[src/rtl/fp_align_ctrl.sv]
// fp_align_ctrl: binary32 operand-alignment controller driving a 24-bit right-shift mantissa register.
// Optional FP_ALIGN_STICKY_EN adds a shadow mantissa that accumulates the shifted-out sticky bit.
module fp_align_ctrl #(
  parameter int MAX_SHIFT = 25
) (
  input  logic        clk,
  input  logic        rst_n,
  input  logic        start,
  input  logic [31:0] a,
  input  logic [31:0] b,
  output logic        busy,
  output logic        done,
  output logic [22:0] sr_data,
  output logic        sr_load,
  output logic        sr_shift,
  output logic        sr_clear,
  output logic [7:0]  exp_out,
  output logic [22:0] big_frac,
  output logic        sign_big,
  output logic        eff_sub,
  output logic        swap,
  output logic        sticky
);
  typedef enum logic [2:0] {S_IDLE, S_CMP, S_LOAD, S_SHIFT, S_DONE} state_t;
  state_t      r_state;
  logic [31:0] r_a, r_b;
  logic [7:0]  r_exp, r_cnt;
  logic [22:0] r_big_frac, r_sr_data;
  logic        r_sign_big, r_eff_sub, r_swap, r_flush;
  // Magnitude order of binary32 equals unsigned order of bits [30:0]; ties keep A as big.
  logic        w_a_big;
  logic [31:0] w_big, w_small;
  logic [7:0]  w_diff;
  logic        w_flush;
  assign w_a_big = r_a[30:0] >= r_b[30:0];
  assign w_big   = w_a_big ? r_a : r_b;
  assign w_small = w_a_big ? r_b : r_a;
  assign w_diff  = w_big[30:23] - w_small[30:23];
  assign w_flush = (w_small[30:23] == 8'd0) || (w_diff >= 8'(MAX_SHIFT));
  always_ff @(posedge clk or negedge rst_n)
    if (!rst_n) begin
      r_state    <= S_IDLE;
      r_a        <= '0;
      r_b        <= '0;
      r_exp      <= '0;
      r_cnt      <= '0;
      r_big_frac <= '0;
      r_sr_data  <= '0;
      r_sign_big <= 1'b0;
      r_eff_sub  <= 1'b0;
      r_swap     <= 1'b0;
      r_flush    <= 1'b0;
    end else
      case (r_state)
        S_IDLE: if (start) begin
          r_a     <= a;
          r_b     <= b;
          r_state <= S_CMP;
        end
        S_CMP: begin
          r_exp      <= w_big[30:23];
          r_big_frac <= w_big[22:0];
          r_sign_big <= w_big[31];
          r_eff_sub  <= r_a[31] ^ r_b[31];
          r_swap     <= !w_a_big;
          r_sr_data  <= w_small[22:0];
          r_cnt      <= w_diff;
          r_flush    <= w_flush;
          r_state    <= S_LOAD;
        end
        S_LOAD:  r_state <= (!r_flush && r_cnt != 8'd0) ? S_SHIFT : S_DONE;
        S_SHIFT: begin
          r_cnt <= r_cnt - 8'd1;
          if (r_cnt == 8'd1) r_state <= S_DONE;
        end
        S_DONE:  r_state <= S_IDLE;
        default: r_state <= S_IDLE;
      endcase
  assign busy     = r_state != S_IDLE;
  assign done     = r_state == S_DONE;
  assign sr_load  = (r_state == S_LOAD) && !r_flush;
  assign sr_clear = (r_state == S_LOAD) && r_flush;
  assign sr_shift = r_state == S_SHIFT;
  assign sr_data  = r_sr_data;
  assign exp_out  = r_exp;
  assign big_frac = r_big_frac;
  assign sign_big = r_sign_big;
  assign eff_sub  = r_eff_sub;
  assign swap     = r_swap;
`ifdef FP_ALIGN_STICKY_EN
  logic [23:0] r_shadow;
  logic        r_sticky, r_small_nz;
  always_ff @(posedge clk or negedge rst_n)
    if (!rst_n) begin
      r_shadow   <= '0;
      r_sticky   <= 1'b0;
      r_small_nz <= 1'b0;
    end else if (r_state == S_CMP) begin
      r_sticky   <= 1'b0;
      r_small_nz <= w_small[30:23] != 8'd0;
    end else if (r_state == S_LOAD) begin
      r_shadow <= {1'b1, r_sr_data};
      if (r_flush) r_sticky <= r_small_nz;
    end else if (r_state == S_SHIFT) begin
      r_sticky <= r_sticky | r_shadow[0];
      r_shadow <= r_shadow >> 1;
    end
  assign sticky = r_sticky;
`else
  assign sticky = 1'b0;
`endif
endmodule

[config.mk]
export PLATFORM = ihp-sg13g2
export DESIGN_NAME = fp_align_ctrl
export DESIGN_NICKNAME = d
export VERILOG_FILES = /design/src/rtl/fp_align_ctrl.sv
export SDC_FILE = /design/constraint.sdc
export NUM_CORES = 1
export LEC_CHECK = 0
export ABC_AREA = 0
export BUFFER_PORTS_ARGS = -buffer_cell sg13g2_buf_2
export CORE_MARGIN = 20
export CORE_UTILIZATION = 25
export CTS_CLUSTER_DIAMETER = 100
export DETAILED_ROUTE_END_ITERATION = 10
export GPL_TIMING_DRIVEN = 0
export PLACE_DENSITY_LB_ADDON = 0.25
export SKIP_LAST_GASP = 1
export SYNTH_ARGS = -nofsm -noshare
export SYNTH_HDL_FRONTEND = slang
export SYNTH_SLANG_ARGS = --single-unit
[constraint.sdc]
create_clock -name clk -period 2.2 [get_ports clk]
set_input_delay 0 -clock clk [delete_from_list [all_inputs] [get_ports clk]]
set_output_delay 0 -clock clk [all_outputs]
set_load 0.05 [all_outputs]
Word-level counts from Yosys, hierarchy flattened:

Cells that the tools add are included.

* add/subtract/negate cells: 2
* $mul: 0
* divide/modulo/power cells: 0
* magnitude comparators: 2
* eq/ne operators: 7
* shifts and indexed selects: 0
* multiplexer cells: 7
* bitwise logic cells: 1
* reductions and logical operators: 13

Operator list (number)
* two-way mux 32 bit: 1
* >= comparator 31 bit: 1
* two-way mux 31 bit: 1
* case mux 8 bit (2 select lines): 1
* case mux 3 bit (4 select lines): 1
* two-way mux 3 bit: 3
* == test 8 x 1 -> 1 bit (second input constant): 1
* >= comparator 8 x 5 -> 1 bit (second input constant): 1
* zero test 8 bit: 1
* nonzero test 8 bit: 1
* subtractor 8 x 1 -> 8 bit (second input constant): 1
* subtractor 8 bit: 1
* == test 3 x 2 -> 1 bit (second input constant): 2
* AND reduction 2 bit: 2
* == test 3 x 1 -> 1 bit (second input constant): 1
* == test 3 bit (second input constant): 1
* logical AND 1 bit: 3
* zero test 3 bit: 1
* nonzero test 3 bit: 1
* zero test 1 bit: 2
* != test 2 x 1 -> 1 bit (second input constant): 1
* != test 2 bit (second input constant): 1
* nonzero test 2 bit: 1
* logical OR 1 bit: 1
* XOR 1 bit: 1

* register bits after elaboration: 133
* bits in latches: 0
* RAM bits: 0
* ROM bits: 0
* input bits: 67
* output and inout bits: 63
* word-level logic and storage cells: 43
* memories kept: 0

Depth between registers and ports, before layout:

Gate-level depths: netlist (run 1).

* depth in word-level cells: 5
* depth in mapped cells: 13

Least setup slack after synthesis (run 1):

Ideal clock, no wire load.

* path kind: register to register
* start point: register r_a[26]
* end point: register r_flush
* setup time: 0.130 ns
* arrival: 1.691 ns
* data required time: 2.070 ns
* slack: 0.379 ns
* cell stages (with the launch flop): 13
* clock period less this slack: 1.821 ns
* path through: dfrbpq_1 -> buf_8 -> nand2b_1 -> a21o_1 -> a21o_2 -> a221oi_1 -> or2_1 -> buf_4 -> mux2_1 -> a221oi_1 -> nand3_1 -> a221oi_1 -> a22oi_1

* word-level cells in the longest chain between the ends: 5

RTL lines
* start, declared: line 26 `logic [31:0] r_a, r_b;`
* start signal, assigned: line 43 `r_a <= '0;`
* start signal, assigned: line 56 `r_a <= a;`
* >= comparator 31 bit: line 35 `assign w_a_big = r_a[30:0] >= r_b[30:0];`
* two-way mux 32 bit or two-way mux 31 bit (tied branches): line 36, 37
* subtractor 8 bit: line 38 `assign w_diff = w_big[30:23] - w_small[30:23];`
* >= comparator 8 x 5 -> 1 bit: line 39 `assign w_flush = (w_small[30:23] == 8'd0) || (w_diff >= 8'(MAX_SHIFT));`
* logical OR 1 bit (*): line 39
* end signal, assigned: line 68 `r_flush <= w_flush;`
* end, declared: line 29 `logic r_sign_big, r_eff_sub, r_swap, r_flush;`

Every way passes the cells marked *; elsewhere a longest branch is shown, timed or not.
A chain may end at the register's enable or synchronous reset.

Worst setup path after layout (run 1):

* start point: register r_a[29]
* end point: register r_flush

The elaborated chain is that of the path after synthesis.

==> key figures, run 1 <==
Clocking
  • H-tree levels: 5
  • CTS tree: done
  • Clock Latency Late Sink: between 0.3 and 0.4 ns
  • Clock Tree Root: buf_8
  • TritonCTS Buffers: 49
  • Reg clk slew, reported paths: 0.03 ns
  • Max Root-Sink Buffers: 3
  • CTS Sinks: 133

Floorplan
  • Rows: between 50 and 60
  • Starting Density: about a quarter
  • DIE WIDTH: ~270 um
  • Tapcells: 0
  • Die ar.: between 0.07 and 0.08 mm2
  • Core area: approximately 0.051 mm2
  • Top-level I/O count: 130
  • Die height: about 270 um

Cells and area
  • Area grow syn2layout: 37.29%
  • FILL cells: around 3200
  • Antenna Cells: 0
  • Storage cell area: approximately 0.0065 mm2
  • Layout cell share with drive strength beyond 1: about a quarter
  • Area of the multi-input gates: approximately 0.0060 mm2
  • NumNets Final: approximately 1100

GRT
  • First-pass GRT wire length: 51340 um
  • Number of global-route vias before repair: 6629
  • Total track usage: around 6.4%
  • Remaining Overflow, GRT: 0
  • Initial antenna violation count: 0
  • Largest net degree at the start of global routing: 17

Timing
  • Final Setup Violations: 0
  • Rel. slew slack: about 90%
  • Worst slew pin tran: around 0.31 ns
  • Setup TNS: 0 ns
  • Worst hold slack: around 0.11 ns
  • RSZ-0062 raised after global routing: true
  • Pins over their fanout limit: 1
  • Post-layout min period: 2.148 ns
  • F_max: 465.6 MHz
  • Final worst path period share: between 90% and 100%
  • Fin. Hold Viols: 0
  • Clk_skew: between 0.01 and 0.015 ns
  • Slew Limit Fails: 0

Outcome
  • Failing checks: max-fanout violations
  • Outcome: complete, but fails checks

Route
  • Final ANT Viol Nets: 0
  • DR WL/cell: 34.90 um
  • Pre-Repair DR Iteration Count: 4
  • DR DRC count: 0
  • Iteration-0 DRC Markers: 290
  • DR vias: between 6000 and 7000
  • Via/cell ratio: roughly 6
  • Final WL: roughly 36000 um

Min path
  • Worst Hold Path Cells: 5
  • Hold endpoint: r_a[31]$_DFFE_PN0P_
  • Hold path startpoint: start
  • Worst min path class: input port to flop

Flow run
  • Max-cap violations: 0

Setup path
  • Crit start category: flop
  • Critical Path RT: ~2.4 ns
  • Crit path kind: flop to flop
  • Crit-path max cell delay: around 0.22 ns
  • FF-to-FF Start: r_a[29]$_DFFE_PN0P_
  • R2r setup slk: between 0.05 and 0.06 ns
  • Worst r2r dst: r_flush$_DFFE_PN0P_
  • Slowest CP cell: xor2_1
  • CP max FO: 7
  • Crit-path cells: buf_2 > xor2_1 > nor4_2 > and4_2 > nor4_2 > a22oi_1 > buf_4 > nand2b_2 > buf_8 > a221oi_1 > nand3_1 > a221oi_1 > a22oi_1
  • CP arrival: 2.38 ns
  • Crit path max-delay family: simple AND/OR/NAND/NOR gates
  • Crit path capture type: flop
  • CP bufs+invs: 3
  • Reg2Reg Depth: 13

Synthesis
  • Syn Nets: 744
  • Sequential cell area fraction in the yosys report: about half
  • Ranking of synthesized cells by area: dfrbpq_1 50%, mux2_1 21%, o21ai_1 3.9%
  • Post-synth top cells: 150 x mux2_1, 133 x dfrbpq_1, 57 x o21ai_1
  • YS warnings: 1
  • Distinct cells, synth: 34
  • Post-synth top flop: dfrbpq_1
  • Post-Synthesis Cells: between 600 and 700
  • Most common cell in the netlist: mux2_1
  • Seq cells post-synth: between 100 and 150
  • Area leader, netlist: dfrbpq_1
  • Top cell type's share of synthesized area: 49.73%
  • Synth Cell Area: about 0.013 mm2
  • Syn Area/Cell: ~19 um2

Placement
  • Final HPWL DP: between 20000 and 30000 um
  • Routability cong.: 0.5200
  • Port Buffers: between 100 and 150
worst max-delay path by stage:
stage	startpoint	endpoint	slack, ns	depth (start not counted)
after floorplan	r_a[26]$_DFFE_PN0P_	r_flush$_DFFE_PN0P_	0.38	12
after global placement	r_a[23]$_DFFE_PN0P_	big_frac[21]$_DFFE_PN0P_	-0.21	11
after detailed placement	r_a[27]$_DFFE_PN0P_	big_frac[20]$_DFFE_PN0P_	-0.84	14
after CTS	r_b[25]$_DFFE_PN0P_	big_frac[21]$_DFFE_PN0P_	0.005	14
after global routing	r_a[29]$_DFFE_PN0P_	r_flush$_DFFE_PN0P_	-0.08	13
final	r_a[29]$_DFFE_PN0P_	r_flush$_DFFE_PN0P_	0.05	13
repair_timing:
action                                  4_1_cts  5_1_grt
endpoints found under the setup margin       61       45
hold buffers                                 64        0
gates resized for setup                      53       23
pin swaps                                    19       32
setup buffers                                24       43
cloned                                        0        0
hold endpoints to repair                     64        0
registers in the layout (all words and copies together), names as in the netlist:
signal / count
sr_data: 23
exp_out: 8
r_state: 3
eff_sub: 1
r_cnt: 8
r_a: 32
sign_big: 1
big_frac: 23
r_b: 32
r_flush: 1
swap: 1
per-stage QoR:
step	utilization (%)	setup slack, ns	cell area [um2]	instances
detailed placement	28.75	-0.8437	14650	858
global route	35.30	-0.07851	17990	1032
finish	35.30	0.05219	17990	1032
floorplan	-	0.3787	13100	677
CTS	34.48	0.005294	17570	994
global placement	27.99	-0.2131	14260	805
routing by layer:
layer	wire length (um)	vias up	part of all wire, %	GRT usage, %
Metal3	16580	104	46	10.95
Metal2	18460	2893	51	15.13
Metal4	978	0	2.7	0
Metal1	-	3203	-	-
Metal5	0	-	0	0
cell families (layout without fill, tap and decap cells):
group           Yosys count  count (layout)  synth area share [%]
compound gates          105             105                 8.196
flops                   133             133                 49.73
mux                     150             150                 20.77
buf+inv                  70             425                 5.179
xor+xnor                 22              22                 2.437
other cells               1               1               0.05540
simple gates            196             196                 13.63
layout by cell type (no fill, tap or decap), drive strengths merged, types with 3 or more instances in the layout:
master and count:
nor3 8, dfrbpq 133, a21o 8, mux2 150, or2 3, nand3 11
o21ai 57, nor2b 18, nand2 47, nand3b 8, inv 26, a21oi 19
xor2 15, nand2b 38, buf 335, dlygate4sd3 64, and4 3, or4 3
nor2 24, nand4 6, a221oi 13, nor4 11, a22oi 8, and2 12
xnor2 7
layout make-up:
cell class / instances / share of cell area [%]
Clock inverter: 5 / 0.1513
Buffer: 41 / 2.693
Multi-Input combinational cell: 473 / 33.29
Clock buffer: 49 / 8.362
Tie cell: 1 / 0.04035
Inverter: 21 / 0.6355
Timing Repair Buffer: 309 / 18.52
Sequential cell: 133 / 36.31
worst register-to-register path: stages (launching register included):
cell      delay (ns)
dfrbpq_1        0.17
buf_2           0.11
xor2_1          0.22
nor4_2          0.11
and4_2          0.14
nor4_2          0.18
a22oi_1         0.09
buf_4           0.10
nand2b_2        0.12
buf_8           0.10
a221oi_1        0.22
nand3_1         0.15
a221oi_1        0.21
a22oi_1         0.08
Power of run 1 is not shown: default switching activity piles up to over one toggle a cycle in this logic, so the estimate is an artifact.
==> inputs of run 2 (changes only) <==
Settings changed: CORE_UTILIZATION 25 to 30.
==> run 2 against run 1 <==
The flow finishes with violations (max-fanout violations, negative setup slack). Worst setup slack worse by 0.13 ns. First-iteration DRC count fell by 0.34%. Fmax shrank 5.7%. Sequential share of layout area down 0.78 points. Clock skew grew 0.0074 ns. Flip-flop and latch count is the same. Final area rose by 2.0%. Cell count up 3.2%. Critical endpoint unchanged. Largest cell class unchanged. Highest routed layer is now Metal5.
==> key figures, run 2 (synthesized netlist as in run 1, its figures left out) <==
Route
  • DR DRC count: 0
  • DR WL/cell: 32.87 um
  • Final ANT Viol Nets: 0
  • Final WL: ~35000 um
  • Iteration-0 DRC Markers: 289
  • DR vias: 6329
  • Via/cell ratio: a little under 6
  • Pre-Repair DR Iteration Count: 4

GRT
  • GR peak layer: Metal2
  • Initial antenna violation count: 0
  • Largest net degree at the start of global routing: 17
  • Routing usage on Metal3: between 10% and 20%
  • Metal4 Use GR: less than 1%
  • Remaining Overflow, GRT: 0
  • Total track usage: under 10%
  • Metal2 Resource Use GR: between 15 and 20%
  • First-pass GRT wire length: 50460 um
  • Number of global-route vias before repair: ~6600

Clocking
  • Clock Latency Late Sink: between 0.3 and 0.4 ns
  • TritonCTS Buffers: 49
  • Reg clk slew, reported paths: around 0.020 ns
  • CTS Sinks: between 100 and 150
  • CTS tree: done
  • Max Root-Sink Buffers: 3
  • Clock Tree Root: buf_8
  • H-tree levels: 5

Setup path
  • Slowest CP cell: a221oi_1
  • CP max FO: 8
  • R2r setup slk: -0.08 ns
  • Crit-path max cell delay: between 0.2 and 0.3 ns
  • FF-to-FF Start: r_b[25]$_DFFE_PN0P_
  • Critical path's most frequent cell: a221oi_1
  • CP bufs+invs: 3
  • Crit start category: flop
  • Worst r2r dst: r_flush$_DFFE_PN0P_
  • Crit path max-delay family: compound AO/OA/AOI/OAI gates
  • CP arrival: between 2 and 3 ns
  • Reg2Reg Depth: 13
  • Crit path capture type: flop
  • Crit-path cells: buf_8 > buf_2 > nor2b_1 > a21o_1 > a21o_2 > a221oi_1 > or2_1 > buf_4 > mux2_1 > a221oi_1 > nand3_1 > a221oi_1 > a22oi_1
  • Crit path kind: flop to flop
  • Critical Path RT: about 2.4 ns

Timing
  • Rel. slew slack: about 87%
  • Slew Limit Fails: 0
  • Fin. Hold Viols: 0
  • Final Setup Violations: 3
  • F_max: 438.9 MHz
  • Clk_skew: around 0.019 ns
  • RSZ-0062 raised after global routing: true
  • Setup TNS: -0.1368 ns
  • Final worst path period share: 103.6%
  • Pins over their fanout limit: 1
  • Worst slew pin tran: 0.3367 ns
  • Final WS setup: -0.07862 ns
  • Post-layout min period: around 2.3 ns
  • Worst hold slack: 0.06506 ns

Floorplan
  • DIE WIDTH: roughly 250 um
  • Top-level I/O count: 130
  • Die height: around 250 um
  • Rows: 54
  • Starting Density: 30.74%
  • Tapcells: 0
  • Core area: 0.04262 mm2
  • Die ar.: approximately 0.062 mm2

Cells and area
  • Most common cell after layout, fill and taps aside: mux2_1
  • Antenna Cells: 0
  • Commonest non-fill, non-tap cells in the layout: 150 x mux2_1, 146 x buf_1, 141 x buf_2
  • Layout cell share with drive strength beyond 1: a little under a quarter
  • Biggest regs: r_a: 32 flops, r_b: 32 flops
  • NumNets Final: roughly 1100
  • Layout Cells excl Fill: 1065
  • FILL cells: 2521
  • Area grow syn2layout: 40.08%

Placement
  • Routability cong.: slightly above 0.5
  • Placed cell count: 858
  • Worst slack, placed: -0.7534 ns
  • Port Buffers: 128
  • Final HPWL DP: ~26000 um

Outcome
  • Outcome: complete, but fails checks
  • Failing checks: max-fanout violations, negative setup slack

Flow run
  • Max-cap violations: 0

Min path
  • Worst min path class: input port to asynchronous set/reset pin
[run 2: cell count changes in the layout (fill, tap and decap cells not counted), sizes merged]
cell  before  now
buf      335  368
[run 2: per-layer routing]
metal,wire (um),share of wire (%)
Metal5,14,0.040
Metal2,18810,54
Metal4,962,2.7
Metal3,15230,43
[run 2: final cells by class]
type / count / area [um2] / area share (%)
repair buffers: 336 / 3611 / 19.67
inverters: 21 / 114.3 / 0.6228
flip-flops and latches: 133 / 6521 / 35.53
multi-input cells: 473 / 5969 / 32.53
clock inverters: 5 / 27.22 / 0.1483
clock buffers: 49 / 1504 / 8.196
tie cells: 1 / 7.258 / 0.03955
plain buffers: 47 / 598.8 / 3.262
[run 2: stage by stage]
| stage | instance area [um2] | utilization, % |
|---|---|---|
| finish | 18350 | 43.06 |
| detailed placement | 14650 | 34.37 |
| CTS | 17860 | 41.90 |
| global route | 18350 | 43.06 |
| floorplan | 13100 | - |
| global placement | 14260 | 33.47 |
[run 2: repair_timing]
action,4_1_cts,5_1_grt
gates resized for setup,46,26
setup buffers,58,42
hold buffers,64,0
setup endpoints to repair,58,41
pin swaps,18,19
endpoints found under the hold margin,64,0
[run 2: how the worst max path moves through the flow]
stage                   startpoint                       end  slack [ns]  depth (start not counted)
2_1_floorplan  r_a[26]$_DFFE_PN0P_       r_flush$_DFFE_PN0P_        0.38                         12
3_3_place_gp   r_a[23]$_DFFE_PN0P_    exp_out[2]$_DFFE_PN0P_       -0.09                         11
3_5_place_dp   r_a[27]$_DFFE_PN0P_  big_frac[21]$_DFFE_PN0P_       -0.75                         15
4_1_cts        r_b[25]$_DFFE_PN0P_       r_flush$_DFFE_PN0P_       0.002                         13
5_1_grt        r_b[25]$_DFFE_PN0P_       r_flush$_DFFE_PN0P_       -0.16                         13
6_report       r_b[25]$_DFFE_PN0P_       r_flush$_DFFE_PN0P_       -0.08                         13
Power of run 2 is left out for the same reason.
